--- config.mk ---
export PLATFORM = ihp-sg13g2
export DESIGN_NAME = add_share_sched_flat
export DESIGN_NICKNAME = d
export VERILOG_FILES = /design/src/rtl/add_share_sched_if.sv /design/src/rtl/add_share_sched.sv /design/src/flat_wrapper.sv
export SDC_FILE = /design/constraint.sdc
export NUM_CORES = 1
export LEC_CHECK = 0
export BUFFER_PORTS_ARGS = -buffer_cell sg13g2_buf_4
export CORE_ASPECT_RATIO = 1.5
export CORE_MARGIN = 20
export CORE_UTILIZATION = 45
export CTS_CLUSTER_DIAMETER = 200
export DETAILED_ROUTE_END_ITERATION = 8
export PLACE_DENSITY = 0.9
export SYNTH_ARGS = -nofsm -noshare
export SYNTH_HDL_FRONTEND = slang
export SYNTH_SLANG_ARGS = --single-unit
export TNS_END_PERCENT = 50
--- constraint.sdc ---
create_clock -name clk -period 1.4 [get_ports clk]
set_clock_uncertainty 0.05 [all_clocks]
set_input_delay 0.28 -clock clk [delete_from_list [all_inputs] [get_ports clk]]
set_output_delay 0.28 -clock clk [all_outputs]
set_load 0.005 [all_outputs]
--- src/rtl/add_share_sched_if.sv ---
// Bundles the requester, shared-adder and response channels of add_share_sched.
interface add_share_sched_if #(
  parameter int N = 4,
  parameter int W = 16
);
  localparam int IDW = $clog2(N);

  logic [N-1:0]   req_valid;
  logic [N-1:0]   req_ready;
  logic [N*W-1:0] req_a;
  logic [N*W-1:0] req_b;

  logic           add_start;
  logic [W-1:0]   add_a;
  logic [W-1:0]   add_b;
  logic [W-1:0]   add_y;
  logic           add_valid;

  logic           rsp_valid;
  logic           rsp_ready;
  logic [IDW-1:0] rsp_id;
  logic [W-1:0]   rsp_data;
  logic           rsp_err;
  logic           spurious_err;

  // Environment side: requesters, the adder itself and the response consumer.
  modport master (
    output req_valid, req_a, req_b, add_y, add_valid, rsp_ready,
    input  req_ready, add_start, add_a, add_b,
           rsp_valid, rsp_id, rsp_data, rsp_err, spurious_err
  );

  // Scheduler side.
  modport slave (
    input  req_valid, req_a, req_b, add_y, add_valid, rsp_ready,
    output req_ready, add_start, add_a, add_b,
           rsp_valid, rsp_id, rsp_data, rsp_err, spurious_err
  );
endinterface

--- src/rtl/add_share_sched.sv ---
// Round-robin scheduler sharing one registered adder among N requesters.
// One operation is in flight at a time: IDLE grants, ISSUE pulses start,
// WAIT collects the result (or times out), RESP holds the tagged answer.
module add_share_sched #(
  parameter int N       = 4,
  parameter int W       = 16,
  parameter int TIMEOUT = 8
) (
  input  logic              clk,
  input  logic              rst_n,
  add_share_sched_if.slave  bus
);
  localparam int IDW = $clog2(N);
  localparam int CW  = $clog2(TIMEOUT + 1);

  typedef enum logic [1:0] {IDLE, ISSUE, WAIT, RESP} state_t;

  state_t         state_q, state_d;
  logic [IDW-1:0] rr_ptr_q, rr_ptr_d;
  logic [IDW-1:0] id_q, id_d;
  logic [W-1:0]   add_a_q, add_a_d;
  logic [W-1:0]   add_b_q, add_b_d;
  logic [W-1:0]   rsp_data_q, rsp_data_d;
  logic           rsp_err_q, rsp_err_d;
  logic           spur_q, spur_d;
  logic [CW-1:0]  cnt_q, cnt_d;

  logic [W-1:0]   op_a [N];
  logic [W-1:0]   op_b [N];
  logic           grant_found;
  logic [IDW-1:0] grant_idx;
  int             scan_idx;
  logic           req_hs;

  // Accepting is only possible in IDLE and never while reset is held.
  assign req_hs = rst_n && (state_q == IDLE) && grant_found;

  genvar gi;
  generate
    for (gi = 0; gi < N; gi++) begin : g_req
      assign op_a[gi]          = bus.req_a[gi*W +: W];
      assign op_b[gi]          = bus.req_b[gi*W +: W];
      assign bus.req_ready[gi] = req_hs && (grant_idx == IDW'(gi));
    end
  endgenerate

  // Pick the first asserted request at or after rr_ptr, wrapping; scanning
  // downward lets the closest candidate overwrite farther ones.
  always_comb begin
    grant_found = 1'b0;
    grant_idx   = '0;
    scan_idx    = 0;
    for (int k = N - 1; k >= 0; k--) begin
      scan_idx = int'(rr_ptr_q) + k;
      if (scan_idx >= N) scan_idx = scan_idx - N;
      if (bus.req_valid[IDW'(scan_idx)]) begin
        grant_found = 1'b1;
        grant_idx   = IDW'(scan_idx);
      end
    end
  end

  // Next-state and datapath updates for the four-phase operation.
  always_comb begin
    state_d    = state_q;
    rr_ptr_d   = rr_ptr_q;
    id_d       = id_q;
    add_a_d    = add_a_q;
    add_b_d    = add_b_q;
    rsp_data_d = rsp_data_q;
    rsp_err_d  = rsp_err_q;
    cnt_d      = cnt_q;
    // A result strobe is only legitimate while waiting for one.
    spur_d     = spur_q | (bus.add_valid && (state_q != WAIT));
    unique case (state_q)
      IDLE: begin
        if (req_hs) begin
          add_a_d  = op_a[grant_idx];
          add_b_d  = op_b[grant_idx];
          id_d     = grant_idx;
          rr_ptr_d = (grant_idx == IDW'(N - 1)) ? '0 : grant_idx + 1'b1;
          state_d  = ISSUE;
        end
      end
      ISSUE: begin
        cnt_d   = '0;
        state_d = WAIT;
      end
      WAIT: begin
        // A result arriving on the last allowed cycle still counts as good.
        if (bus.add_valid) begin
          rsp_data_d = bus.add_y;
          rsp_err_d  = 1'b0;
          state_d    = RESP;
        end else begin
          cnt_d = cnt_q + 1'b1;
          if (cnt_q == CW'(TIMEOUT - 1)) begin
            rsp_data_d = '0;
            rsp_err_d  = 1'b1;
            state_d    = RESP;
          end
        end
      end
      RESP: begin
        if (bus.rsp_ready) state_d = IDLE;
      end
      default: state_d = IDLE;
    endcase
  end

  // State register; reset drops any in-flight operation without a response.
  always_ff @(posedge clk or negedge rst_n) begin
    if (!rst_n) begin
      state_q    <= IDLE;
      rr_ptr_q   <= '0;
      id_q       <= '0;
      add_a_q    <= '0;
      add_b_q    <= '0;
      rsp_data_q <= '0;
      rsp_err_q  <= 1'b0;
      spur_q     <= 1'b0;
      cnt_q      <= '0;
    end else begin
      state_q    <= state_d;
      rr_ptr_q   <= rr_ptr_d;
      id_q       <= id_d;
      add_a_q    <= add_a_d;
      add_b_q    <= add_b_d;
      rsp_data_q <= rsp_data_d;
      rsp_err_q  <= rsp_err_d;
      spur_q     <= spur_d;
      cnt_q      <= cnt_d;
    end
  end

  assign bus.add_start    = (state_q == ISSUE);
  assign bus.add_a        = add_a_q;
  assign bus.add_b        = add_b_q;
  assign bus.rsp_valid    = (state_q == RESP);
  assign bus.rsp_id       = id_q;
  assign bus.rsp_data     = rsp_data_q;
  assign bus.rsp_err      = rsp_err_q;
  assign bus.spurious_err = spur_q;
endmodule

--- src/flat_wrapper.sv ---
// flat-port wrapper written by rule: the top's interface ports become plain ports
module add_share_sched_flat 
#(
  parameter int N       = 4,
  parameter int W       = 16,
  parameter int TIMEOUT = 8
)
  (clk, rst_n, bus_req_valid, bus_req_a, bus_req_b, bus_add_y, bus_add_valid, bus_rsp_ready, bus_req_ready, bus_add_start, bus_add_a, bus_add_b, bus_rsp_valid, bus_rsp_id, bus_rsp_data, bus_rsp_err, bus_spurious_err);
  add_share_sched_if #(.N(N), .W(W)) bus_i ();
  input  logic clk;
  input  logic rst_n;
  input wire logic [$bits(bus_i.req_valid)-1:0] bus_req_valid;
  input wire logic [$bits(bus_i.req_a)-1:0] bus_req_a;
  input wire logic [$bits(bus_i.req_b)-1:0] bus_req_b;
  input wire logic [$bits(bus_i.add_y)-1:0] bus_add_y;
  input wire logic [$bits(bus_i.add_valid)-1:0] bus_add_valid;
  input wire logic [$bits(bus_i.rsp_ready)-1:0] bus_rsp_ready;
  output wire logic [$bits(bus_i.req_ready)-1:0] bus_req_ready;
  output wire logic [$bits(bus_i.add_start)-1:0] bus_add_start;
  output wire logic [$bits(bus_i.add_a)-1:0] bus_add_a;
  output wire logic [$bits(bus_i.add_b)-1:0] bus_add_b;
  output wire logic [$bits(bus_i.rsp_valid)-1:0] bus_rsp_valid;
  output wire logic [$bits(bus_i.rsp_id)-1:0] bus_rsp_id;
  output wire logic [$bits(bus_i.rsp_data)-1:0] bus_rsp_data;
  output wire logic [$bits(bus_i.rsp_err)-1:0] bus_rsp_err;
  output wire logic [$bits(bus_i.spurious_err)-1:0] bus_spurious_err;
  assign bus_i.req_valid = bus_req_valid;
  assign bus_i.req_a = bus_req_a;
  assign bus_i.req_b = bus_req_b;
  assign bus_i.add_y = bus_add_y;
  assign bus_i.add_valid = bus_add_valid;
  assign bus_i.rsp_ready = bus_rsp_ready;
  assign bus_req_ready = bus_i.req_ready;
  assign bus_add_start = bus_i.add_start;
  assign bus_add_a = bus_i.add_a;
  assign bus_add_b = bus_i.add_b;
  assign bus_rsp_valid = bus_i.rsp_valid;
  assign bus_rsp_id = bus_i.rsp_id;
  assign bus_rsp_data = bus_i.rsp_data;
  assign bus_rsp_err = bus_i.rsp_err;
  assign bus_spurious_err = bus_i.spurious_err;
  add_share_sched #(.N(N), .W(W), .TIMEOUT(TIMEOUT)) u_core (.clk(clk), .rst_n(rst_n), .bus(bus_i));
endmodule
# Yosys cells after proc, flatten, opt, wreduce, memory -nomap -nowiden
# Cells that the tools add are included.
# word_totals
regBits	60
mem_bits_ro	0
ramBits	0
inputBits	152
mem_count	0
latchBits	0
output_inout_bits	58
wordCells	98
# classes
n_eq_ne	12
n_reduce_logical	15
n_mul	0
shifts	0
bitwise_logic	2
magnitude_cmp	9
n_div	0
n_addsub	9
mux	42
# op_table
op	n
16-bit two-way mux	6
16-bit binary-select mux with 2-bit select	2
2-bit two-way mux	13
2-bit by 4-bit < comparator with 1-bit output (second input constant)	4
1-bit two-way mux	14
3-bit >= comparator (second input constant)	4
1-bit binary-select mux with 2-bit select	4
2-bit equality test (second input constant)	4
2-bit case mux with 4 select lines	1
4-bit case mux with 2 select lines	1
2-bit by 1-bit subtractor with 2-bit output (second input constant)	4
1-bit logical AND	7
2-bit by 2-bit adder with 3-bit output (second input constant)	2
2-bit != test (second input constant)	3
2-bit AND reduction	3
4-bit by 1-bit adder with 4-bit output (second input constant)	1
2-bit by 1-bit equality test with 1-bit output (second input constant)	2
4-bit by 3-bit equality test with 1-bit output (second input constant)	1
2-bit logical NOT	2
4-bit two-way mux	1
2-bit nonzero test	2
2-bit by 1-bit adder with 3-bit output (second input constant)	1
2-bit by 3-bit >= comparator with 1-bit output (second input constant)	1
3-bit by 2-bit != test with 1-bit output (second input constant)	1
5 further kinds	5

# Depth between registers and ports, before layout
# Gate-level depths: netlist of run 1.
# depth
depth_word	14
mapped_depth	9
ltp_nobuf	5

# Worst setup path before layout of run 1
# OpenSTA, ideal clock, no wires.
# synth_timing
path_type	input port to output port
startpoint	input port bus_req_valid[3]
endpoint	output port bus_req_ready[3]
slack_ps	9
t_arrival_ps	1061
n_path_buf	3
cell_stages	7
t_required_ps	1070
path_cell_list	buf_4 nor2b_1 nand2b_1 a221oi_1 buf_2 buf_8 and4_1
# synth_between
elab_chain_cells	9
elab_cells_between_ends	23
classes_between	eq/ne: 1; mux: 20; reduce/logical: 2
# synth_lines
element	line	source
from (decl)	flat_wrapper.sv:12	input wire logic [$bits(bus_i.req_valid)-1:0] bus_req_valid;
1-bit binary-select mux with 2-bit select	add_share_sched.sv:56	if (bus.req_valid[IDW'(scan_idx)]) begin
1-bit two-way mux (not written as such) (2 in series)	add_share_sched.sv:56	
2-bit two-way mux / 1-bit two-way mux (equally long branches) (4 in series)	add_share_sched.sv:56	
2-bit equality test / 1-bit logical AND (equally long branches)	add_share_sched.sv:43, add_share_sched.sv:36	
1-bit logical AND *	add_share_sched.sv:43	assign bus.req_ready[gi] = req_hs && (grant_idx == IDW'(gi));
to (decl)	flat_wrapper.sv:18	output wire logic [$bits(bus_i.req_ready)-1:0] bus_req_ready;
# Every way passes the cells marked *; elsewhere a longest branch is shown, timed or not. The select of a mux whose other input is x is not followed.

# Worst setup path in the final report of run 1
# layout_timing
startpoint	register u_core.rr_ptr_q[1]
endpoint	output port bus_req_ready[3]
# layout_between
elab_chain_cells	12
elab_cells_between_ends	38
classes_between	add/sub: 7; order compare: 4; eq/ne: 1; mux: 24; reduce/logical: 2
# layout_lines
element	line	source
from (decl)	add_share_sched.sv:19	logic [IDW-1:0] rr_ptr_q, rr_ptr_d;
from (signal assigned)	add_share_sched.sv:125	rr_ptr_q <= rr_ptr_d;
2-bit by 2-bit adder with 3-bit output	add_share_sched.sv:54	scan_idx = int'(rr_ptr_q) + k;
3-bit >= comparator / 2-bit by 1-bit subtractor with 2-bit output (equally long branches)	add_share_sched.sv:55	if (scan_idx >= N) scan_idx = scan_idx - N;
2-bit two-way mux	add_share_sched.sv:55	
1-bit binary-select mux with 2-bit select	add_share_sched.sv:56	
1-bit two-way mux (not written as such) (2 in series)	add_share_sched.sv:56	
2-bit two-way mux / 1-bit two-way mux (equally long branches) (4 in series)	add_share_sched.sv:56	
2-bit equality test / 1-bit logical AND (equally long branches)	add_share_sched.sv:43, add_share_sched.sv:36	
1-bit logical AND *	add_share_sched.sv:43	
# Marks and branches as above.

==> impl_metrics.tcl, run 1 <==
set metrics [dict create \
    start_util_pct 46.0 \
    cts_root_buf "buf_8" \
    cap_violations 0 \
    synthMuxAreaShare_pct 0.485 \
    worstHoldStart "bus_rsp_ready" \
    crit_start "u_core.rr_ptr_q[1]" \
    hold_viol 0 \
    drv_fanout 1 \
    synth.distinct_cells 26 \
    final_common_cell "buf_4" \
    use_metal4_pct 1.13 \
    clkPwrFrac_pct 23.3 \
    synth_warnings 1 \
    synth_area_um2 7490 \
    path_class "flip-flop to primary output" \
    peakVddDrop_mv 12.0 \
    whs_path_depth 2 \
    min_period_over_period_pct 112 \
    synth_top_area_share_pct 39.3 \
    top_usage_layer "Metal2" \
    netlist_instances 518 \
    ys_seq_area_share_pct 39.3 \
    nFillCells 707 \
    fp.dieW_um 145 \
    clk_pin_slew_worst_paths_ps 30 \
    ys.flop_type "dfrbpq_1" \
    sw_frac_of_total_pct 27.8 \
    wl_um 26200 \
    taps 0 \
    slowest_delay_ps 230 \
    power-per-cell-area_nw_per_um2 847 \
    p_leak_nw 399 \
    rows 41 \
    yosys.area.top_type "dfrbpq_1" \
    area_growth_pct 60.0 \
    cts-htree-levels 4 \
    dpl.hpwl_um 21200 \
    ios 210 \
    worst_setup_path_start_kind "flip-flop" \
    cts_buffer_depth 2 \
    r2r_cells 10 \
    worst_pin_slew_ps 297 \
    synth_comb_area_leader "compound AO/OA/AOI/OAI gates" \
    grtUsagemetal2_pct 33.9 \
    drc 0 \
    max_slew_margin_pct 88.2 \
    dieArea_um2 28800 \
    placed_area_um2 10900 \
    vias_per_cell 6.59 \
    syn_nets 670 \
    final_cell_mix "buf_4, buf_1, o21ai_1" \
    min_path_type "primary input to flip-flop" \
    clk_latency_ps 300 \
    required_ps 1070 \
    antenna_found_initial 0 \
    ys_seq_elements 60 \
    seqPwrFrac_pct 36.6 \
    internal_power_w 0.00733 \
    grt_pass1_vias 5026 \
    critPathMaxFanout 7 \
    crit_slowest_cell "a221oi_1" \
    worstReg2RegStart "u_core.rr_ptr_q[0]" \
    post_synth_and_or_nand_nor_area_fraction_pct 22.2 \
    first_pass_iters 4 \
    antenna_left 0 \
    grt_setup_unrepaired "true" \
    holdWs_ps 87.4 \
    metal3_usage_pct 16.3 \
    wl_per_cell_um 32.2 \
    grt.total_usage_pct 12.2 \
    syn_area_per_cell_um2 14.5 \
    violations "max-fanout violations, negative setup slack" \
    synthXorXnorAreaFrac_pct 0 \
    status "complete, but fails checks" \
    initialDrtViolationCount 528 \
    placed_cells 771 \
    period_minus_slack_ps 1560 \
    tritoncts "built" \
    grt_overflow 0 \
    combPwrFrac_pct 40.1 \
    switchingPower_w 0.00282 \
    numCtsBuffers 17 \
    setup_viol 14 \
    grt_max_degree 17 \
    slew_violations 0 \
    synth-compound-area-share_pct 24.2 \
    cts.sinks 60 \
    finalNetCount 964 \
    gp_congestion 0.617 \
    port_buffers 209 \
    instances_no_fill 814 \
    drive_above_1_share_pct 35.6 \
    vias 5365 \
    core_area_um2 16300 \
    synthTopCellsByArea "dfrbpq_1, o21ai_1, nand4_1" \
    die_h_um 198 \
    critPathArrivalTime_ps 1230 \
    path_cells "nor2b_2, nand2b_1, a221oi_1, and4_1, buf_4" \
    endpoint_kind "primary output" \
    fmax_mhz 639 \
    antenna_cells 0 \
    stdcell_area_um2 12000 \
    finalWorstSetupSlack_ps -164 \
    grt_pass1_wl_um 38200 \
]
-- cell type report --
class | count | area [um2] | share of cell area, %
multi-input combinational | 347 | 3570 | 29.8
clock inverter | 4 | 21.8 | 0.182
inverter | 49 | 269 | 2.24
sequential | 60 | 2940 | 24.6
timing repair buffer | 337 | 4430 | 37.0
clock buffer | 17 | 749 | 6.25
-- power groups by stage --
stage	Combinational, W	Sequential, W	Clock (W)
CTS	0.00391	0.00371	0.00238
global route	0.00438	0.00377	0.00244
detailed placement	0.00377	0.00371	0
floorplan	0.00192	0.00362	0
finish	0.00407	0.00372	0.00236
global placement	0.00362	0.00368	0
-- cells by family (layout without fill, tap and decap cells) --
| logic type | after synthesis | after routing |
|---|---|---|
| compound gates | 173 | 173 |
| simple gates | 172 | 172 |
| buf+inv | 111 | 407 |
| flops | 60 | 60 |
| mux | 2 | 2 |
-- sequential cells by signal, indices dropped and copies added, names as in the netlist, 2 cells and up --
register,flops
u_core.bus.add_a,16
u_core.bus.add_b,16
u_core.bus.rsp_data,16
u_core.bus.rsp_id,2
u_core.cnt_q,4
u_core.rr_ptr_q,2
u_core.state_q,2
-- path summary, 6_finish.rpt --
| kind | to | slack, ps |
|---|---|---|
| setup / recovery | bus_req_ready[3] | -160 |
| hold / removal | u_core.state_q[1] | 90 |
| setup reg to reg | u_core.bus.add_b[14] | -100 |
| hold reg to reg | u_core.bus.spurious_err | 240 |
| max in group asynchronous | u_core.bus.rsp_err | 440 |
| min in group asynchronous | u_core.bus.add_a[0] | 310 |
-- worst max-delay path, delay by kind of cell, from the launching register on --
family                 cells  cell delay [ps]
DFF                        1              210
AOI/OAI and AO/OA          1              230
and+or+nand+nor            3              410
buffers and inverters      1              100
-- Yosys cell counts (7+ instances only) --
| library cell | n |
|---|---|
| buf_1 | 7 |
| a221oi_1 | 20 |
| a21oi_1 | 37 |
| nand2b_1 | 29 |
| buf_4 | 14 |
| a21o_1 | 21 |
| inv_1 | 49 |
| buf_8 | 10 |
| nor2b_1 | 8 |
| a22oi_1 | 33 |
| buf_2 | 31 |
| dfrbpq_1 | 60 |
| o21ai_1 | 62 |
| nand3_1 | 38 |
| nor2_1 | 24 |
| and3_1 | 16 |
| nand4_1 | 36 |
-- per-layer routing --
metal	wire, um	vias up
Metal5	56	-
Metal4	2040	10
Metal3	10300	328
Metal2	13800	2528
Metal1	-	2499
-- through the flow --
step / setup TNS [ps] / worst slack [ps] / utilization (%) / total power [W]
after floorplan: 0 / 8.66 / - / 0.00555
after detailed placement: -1500 / -111 / 67.0 / 0.00748
after CTS: -437 / -132 / 72.6 / 0.0100
final: -1130 / -164 / 73.5 / 0.0101
after global routing: -2940 / -268 / 73.5 / 0.0106
after global placement: -174 / -34.2 / 67.0 / 0.00730
-- timing repair --
item | CTS | global route
setup buffers | 12 | 10
resized for setup | 13 | 17
setup endpoints to repair | 12 | 27
pin swaps | 7 | 6
hold buffers | 0 | 0
Power figures use the tool's default switching activity.
==> run 2: changes to the inputs <==
SKIP_CTS_REPAIR_TIMING = 1   (was not set)
==> run 2 against run 1 <==
  * The run still ends with max-fanout violations, negative setup slack unresolved
  * Sequential power hardly changed
  * Worst hold slack worse by 0.62 ps
  * Die area stayed put
  * Register-to-register slack better by 70 ps
  * Cell count is 1.1% lower
  * Critical endpoint unchanged
  * Largest power group unchanged
==> impl_metrics.tcl, run 2 (synthesis gave the netlist of run 1 again) <==
set metrics [dict create \
    cts_root_buf "buf_8" \
    final_cell_mix "buf_4, buf_1, o21ai_1" \
    endpoint_kind "primary output" \
    crit_slowest_cell "a221oi_1" \
    grt_pass1_wl_um 37600 \
    start_util_pct 46.0 \
    vias_per_cell 6.57 \
    holdWs_ps 86.8 \
    taps 0 \
    drc 0 \
    min_period_over_period_pct 115 \
    drive_above_1_share_pct 35.3 \
    ios 210 \
    min_path_type "primary input to flip-flop" \
    place_worst_setup_slack_ps -111 \
    gp_congestion 0.617 \
    antenna_cells 0 \
    die_h_um 198 \
    fp.dieW_um 145 \
    slowest_delay_ps 250 \
    port_buffers 209 \
    numCtsBuffers 17 \
    cts_buffer_depth 2 \
    slew_violations 0 \
    dpl.hpwl_um 21200 \
    cts.sinks 60 \
    grt_setup_unrepaired "true" \
    finalWorstSetupSlack_ps -211 \
    setup_viol 9 \
    wl_um 26100 \
    final_common_cell "buf_4" \
    status "complete, but fails checks" \
    core_area_um2 16300 \
    path_cells "nor2b_2, nand2b_1, a221oi_1, and4_1, buf_4" \
    critPathArrivalTime_ps 1280 \
    grt_pass1_vias 4989 \
    instances_no_fill 805 \
    drv_fanout 1 \
    vias 5288 \
    rows 41 \
    p_leak_nw 402 \
    worst_pin_slew_ps 287 \
    clk_pin_slew_worst_paths_ps 30 \
    clk_latency_ps 300 \
    required_ps 1070 \
    antenna_found_initial 0 \
    area_growth_pct 58.7 \
    fmax_mhz 621 \
    first_pass_iters 4 \
    initialDrtViolationCount 479 \
    power-per-cell-area_nw_per_um2 848 \
    wl_per_cell_um 32.4 \
    violations "max-fanout violations, negative setup slack" \
    worst_setup_path_start_kind "flip-flop" \
    nFillCells 719 \
    finalNetCount 955 \
    hold_viol 0 \
    cts-htree-levels 4 \
    grt.total_usage_pct 12.0 \
    grt_max_degree 17 \
    placed_cells 771 \
    tritoncts "built" \
    max_slew_margin_pct 88.5 \
    antenna_left 0 \
    path_class "flip-flop to primary output" \
    dieArea_um2 28800 \
    cap_violations 0 \
    grt_overflow 0 \
    period_minus_slack_ps 1610 \
    critPathMaxFanout 7 \
    peakVddDrop_mv 10.6 \
]
-- run 2: final timing paths --
path / from / end / slack (ps) / depth (start not counted)
setup / recovery: u_core.rr_ptr_q[1] / bus_req_ready[3] / -210 / 5
hold / removal: bus_rsp_ready / u_core.state_q[1] / 90 / 2
setup reg to reg: u_core.rr_ptr_q[1] / u_core.bus.add_a[4] / -30 / 9
hold reg to reg: u_core.bus.spurious_err / u_core.bus.spurious_err / 240 / 1
max in group asynchronous: rst_n / u_core.bus.rsp_err / 440 / 4
min in group asynchronous: rst_n / u_core.bus.add_a[0] / 310 / 2
-- run 2: report_power, final --
part | total (W) | switching [W] | internal, W
combinational | 0.00401 | 0.00182 | 0.00219
clock | 0.00236 | 0.000645 | 0.00171
sequential | 0.00371 | 0.000327 | 0.00339
total | 0.0101 | 0.00279 | 0.00729
-- run 2: routing by layer --
metal,vias up,global-route usage (%),routed length (um)
Metal5,-,0,0
Metal4,0,1.11,2010
Metal3,327,16.3,10300
Metal2,2482,33.2,13800
Metal1,2479,-,-
-- run 2: worst max-delay path, delay by kind of cell, from the launching register on --
family	cells	cell delay (ps)
AO/OA/AOI/OAI	1	250
flip-flops	1	210
buffers and inverters	1	100
AND/OR/NAND/NOR	3	430
-- run 2: layout make-up --
type / count / area (um2) / share of cell area, %
multi-input combinational: 347 / 3550 / 29.8
clock buffer: 17 / 749 / 6.30
timing repair buffer: 328 / 4360 / 36.7
inverter: 49 / 269 / 2.26
clock inverter: 4 / 21.8 / 0.183
sequential: 60 / 2940 / 24.8
-- run 2: stage by stage --
| stage | cell area (um2) | total power (W) | TNS (ps) | utilization [%] |
|---|---|---|---|---|
| final | 11900 | 0.0101 | -725 | 73.0 |
| after CTS | 11700 | 0.00989 | -1280 | 71.7 |
| after detailed placement | 10900 | 0.00748 | -1500 | 67.0 |
| after global placement | 10900 | 0.00730 | -174 | 67.0 |
| after global routing | 11900 | 0.0105 | -2160 | 73.0 |
| after floorplan | 7490 | 0.00555 | 0 | - |
==> run 3: changes to the inputs <==
ABC_AREA = 1   (was not set)
CORE_ASPECT_RATIO = 1.75   (was 1.5)
CORE_UTILIZATION = 44   (was 45)
PLACE_DENSITY = not set   (was 0.9)
PLACE_DENSITY_LB_ADDON = 0.3   (was not set)
==> run 3 against run 2 <==
  * The run still ends with max-fanout violations, negative setup slack unresolved
  * Global-route usage shrank 1.2 points
  * Power grew 36%
  * Area after synthesis shrank 4.3%
  * Non-clock buffer count shrank 17
  * Synthesized cell count grew 1.2%
  * Worst setup slack lost 160 ps
  * Via count shrank 14%
  * Combinational power grew 87%
  * Sequential power grew 2%
  * Register-to-register slack lost 300 ps
  * Design area grew 1.2%
  * Critical path depth grew 7
  * Largest cell class unchanged
==> impl_metrics.tcl, run 3 <==
set metrics [dict create \
    rrSetupSlack_ps -330 \
    nFillCells 657 \
    crit_cells 12 \
    initialDrtViolationCount 326 \
    cts_buffer_depth 2 \
    finalWorstSetupSlack_ps -372 \
    slowest_delay_ps 240 \
    holdWs_ps 108 \
    wl_metal3_um 9350 \
    status "complete, but fails checks" \
    yosys.area.top_type "dfrbpq_1" \
    drc 0 \
    fp.dieW_um 137 \
    finalNetCount 973 \
    fmax_mhz 564 \
    metal2Wirelength_um 12200 \
    worstReg2RegStart "u_core.rr_ptr_q[0]" \
    grt_pass1_vias 4544 \
    crit_start "u_core.rr_ptr_q[0]" \
    drv_fanout 1 \
    wl_um 22900 \
    tritoncts "built" \
    finish.utilization_pct 77.1 \
    critPathMaxFanout 5 \
    path_class "flip-flop to primary output" \
    fin_total_pwr_w 0.0137 \
    path_cells "buf_1, xnor2_1, nand2_2, nand2_2, nand2_2, nand2_2, nand2_2, nand2_2, buf_8, nand3_1, inv_1, buf_8" \
    ys_seq_elements 60 \
    endpoint "bus_req_ready[1]" \
    netlist_instances 524 \
    core_area_um2 15600 \
    drive_above_1_share_pct 48.0 \
    dpl.hpwl_um 18900 \
    worst_setup_path_start_kind "flip-flop" \
    area_growth_pct 67.8 \
    syn_area_per_cell_um2 13.7 \
    ys.flop_type "dfrbpq_1" \
    synth-compound-area-share_pct 8.02 \
    start_util_pct 46.0 \
    cap_violations 0 \
    crit_slowest_cell "dfrbpq_2" \
    cts.sinks 60 \
    antenna_left 0 \
    final_common_cell "buf_4" \
    period_minus_slack_ps 1770 \
    r2r_cells 15 \
    violations "max-fanout violations, negative setup slack" \
    dieArea_um2 28500 \
    grt_overflow 0 \
    gp_congestion 0.643 \
    synthXorXnorAreaFrac_pct 0.405 \
    post_synth_and_or_nand_nor_area_fraction_pct 41.2 \
    cts-htree-levels 4 \
    clk_latency_ps 290 \
    synth_comb_area_leader "simple AND/OR/NAND/NOR gates" \
    taps 0 \
    antenna_found_initial 0 \
    p_leak_nw 359 \
    port_buffers 209 \
    first_pass_iters 4 \
    synth_area_um2 7170 \
    final_cell_mix "buf_4, nand3_1, nand2_1" \
    cp_common_cell "nand2_2" \
    vias 4571 \
    grt_pass1_wl_um 33300 \
    rows 43 \
    antenna_cells 0 \
    path_buf_inv 4 \
    power-per-cell-area_nw_per_um2 1140 \
    synth.distinct_cells 25 \
    grt_setup_unrepaired "true" \
    synthTopCellsByCount "nand3_1, nand2_1, dfrbpq_1" \
    clk_pin_slew_worst_paths_ps 30 \
    yosysMostFrequentCell "nand3_1" \
    min_period_over_period_pct 127 \
    numCtsBuffers 17 \
    setup_viol 37 \
    slew_violations 0 \
    crit_family "simple AND/OR/NAND/NOR gates" \
    grt.total_usage_pct 10.9 \
    syn_nets 676 \
    hold_viol 0 \
    ys_seq_area_share_pct 41.0 \
    wl_per_cell_um 27.8 \
    worst_pin_slew_ps 251 \
    synthMuxAreaShare_pct 0 \
    endpoint_kind "primary output" \
    grt_max_degree 17 \
    die_h_um 209 \
    vias_per_cell 5.55 \
    highest_layer "Metal4" \
    ios 210 \
    max_slew_margin_pct 90.0 \
    synth_top_area_share_pct 41.0 \
    synthTopCellsByArea "dfrbpq_1, nand3_1, nand2_1" \
    peakVddDrop_mv 19.9 \
    wl_metal4_um 1330 \
    cts_root_buf "buf_8" \
    min_path_type "primary input to flip-flop" \
    r2r-end "u_core.bus.add_a[14]" \
    critPathArrivalTime_ps 1440 \
    required_ps 1070 \
    synth_warnings 1 \
]
run 3: final cells by class:
| type | instances | area (um2) | area share, % |
|---|---|---|---|
| clock buffers | 17 | 749 | 6.23 |
| clock inverters | 4 | 21.8 | 0.181 |
| inverters | 44 | 254 | 2.11 |
| multi-input cells | 387 | 3710 | 30.8 |
| flip-flops and latches | 60 | 2940 | 24.5 |
| repair buffers | 311 | 4360 | 36.2 |
run 3: through the flow:
step / setup TNS, ps / worst slack [ps] / instance area [um2] / instances
floorplan: 0 / 12.8 / 7170 / 524
detailed placement: -5970 / -217 / 10900 / 791
CTS: -7530 / -497 / 11600 / 812
global placement: -4740 / -189 / 10900 / 791
global route: -14400 / -505 / 12000 / 823
finish: -10220 / -372 / 12000 / 823
run 3: layer usage:
layer | vias to the layer above | global-route usage [%]
Metal4 | 0 | 1.19
Metal2 | 2077 | 27.6
Metal3 | 171 | 15.8
Metal1 | 2323 | -
Metal5 | - | 0
run 3: kinds of logic after synthesis:
logic type | Yosys count
flip-flops | 60
AO/OA/AOI/OAI | 53
buffers and inverters | 77
AND/OR/NAND/NOR | 332
XOR/XNOR | 2
run 3: tightest hold or removal path, delay by kind of cell:
family	cells	cell delay, ps
compound gates	1	40
simple gates	1	30
buf+inv	1	60
run 3: report_power, final:
group	switching (W)	internal [W]
Sequential	0.000322	0.00348
Clock	0.000639	0.00171
Combinational	0.00361	0.00390
Total	0.00457	0.00910
run 3: worst min-delay path by stage:
stage / startpoint / slack (ps) / end / cells past startpoint
floorplan: u_core.cnt_q[1] / 220 / u_core.cnt_q[1] / 2
global placement: u_core.bus.spurious_err / 230 / u_core.bus.spurious_err / 1
detailed placement: u_core.bus.spurious_err / 230 / u_core.bus.spurious_err / 1
CTS: bus_add_y[13] / 100 / u_core.bus.rsp_data[13] / 3
global route: bus_add_y[15] / 100 / u_core.bus.rsp_data[15] / 3
finish: bus_add_y[7] / 110 / u_core.bus.rsp_data[7] / 3
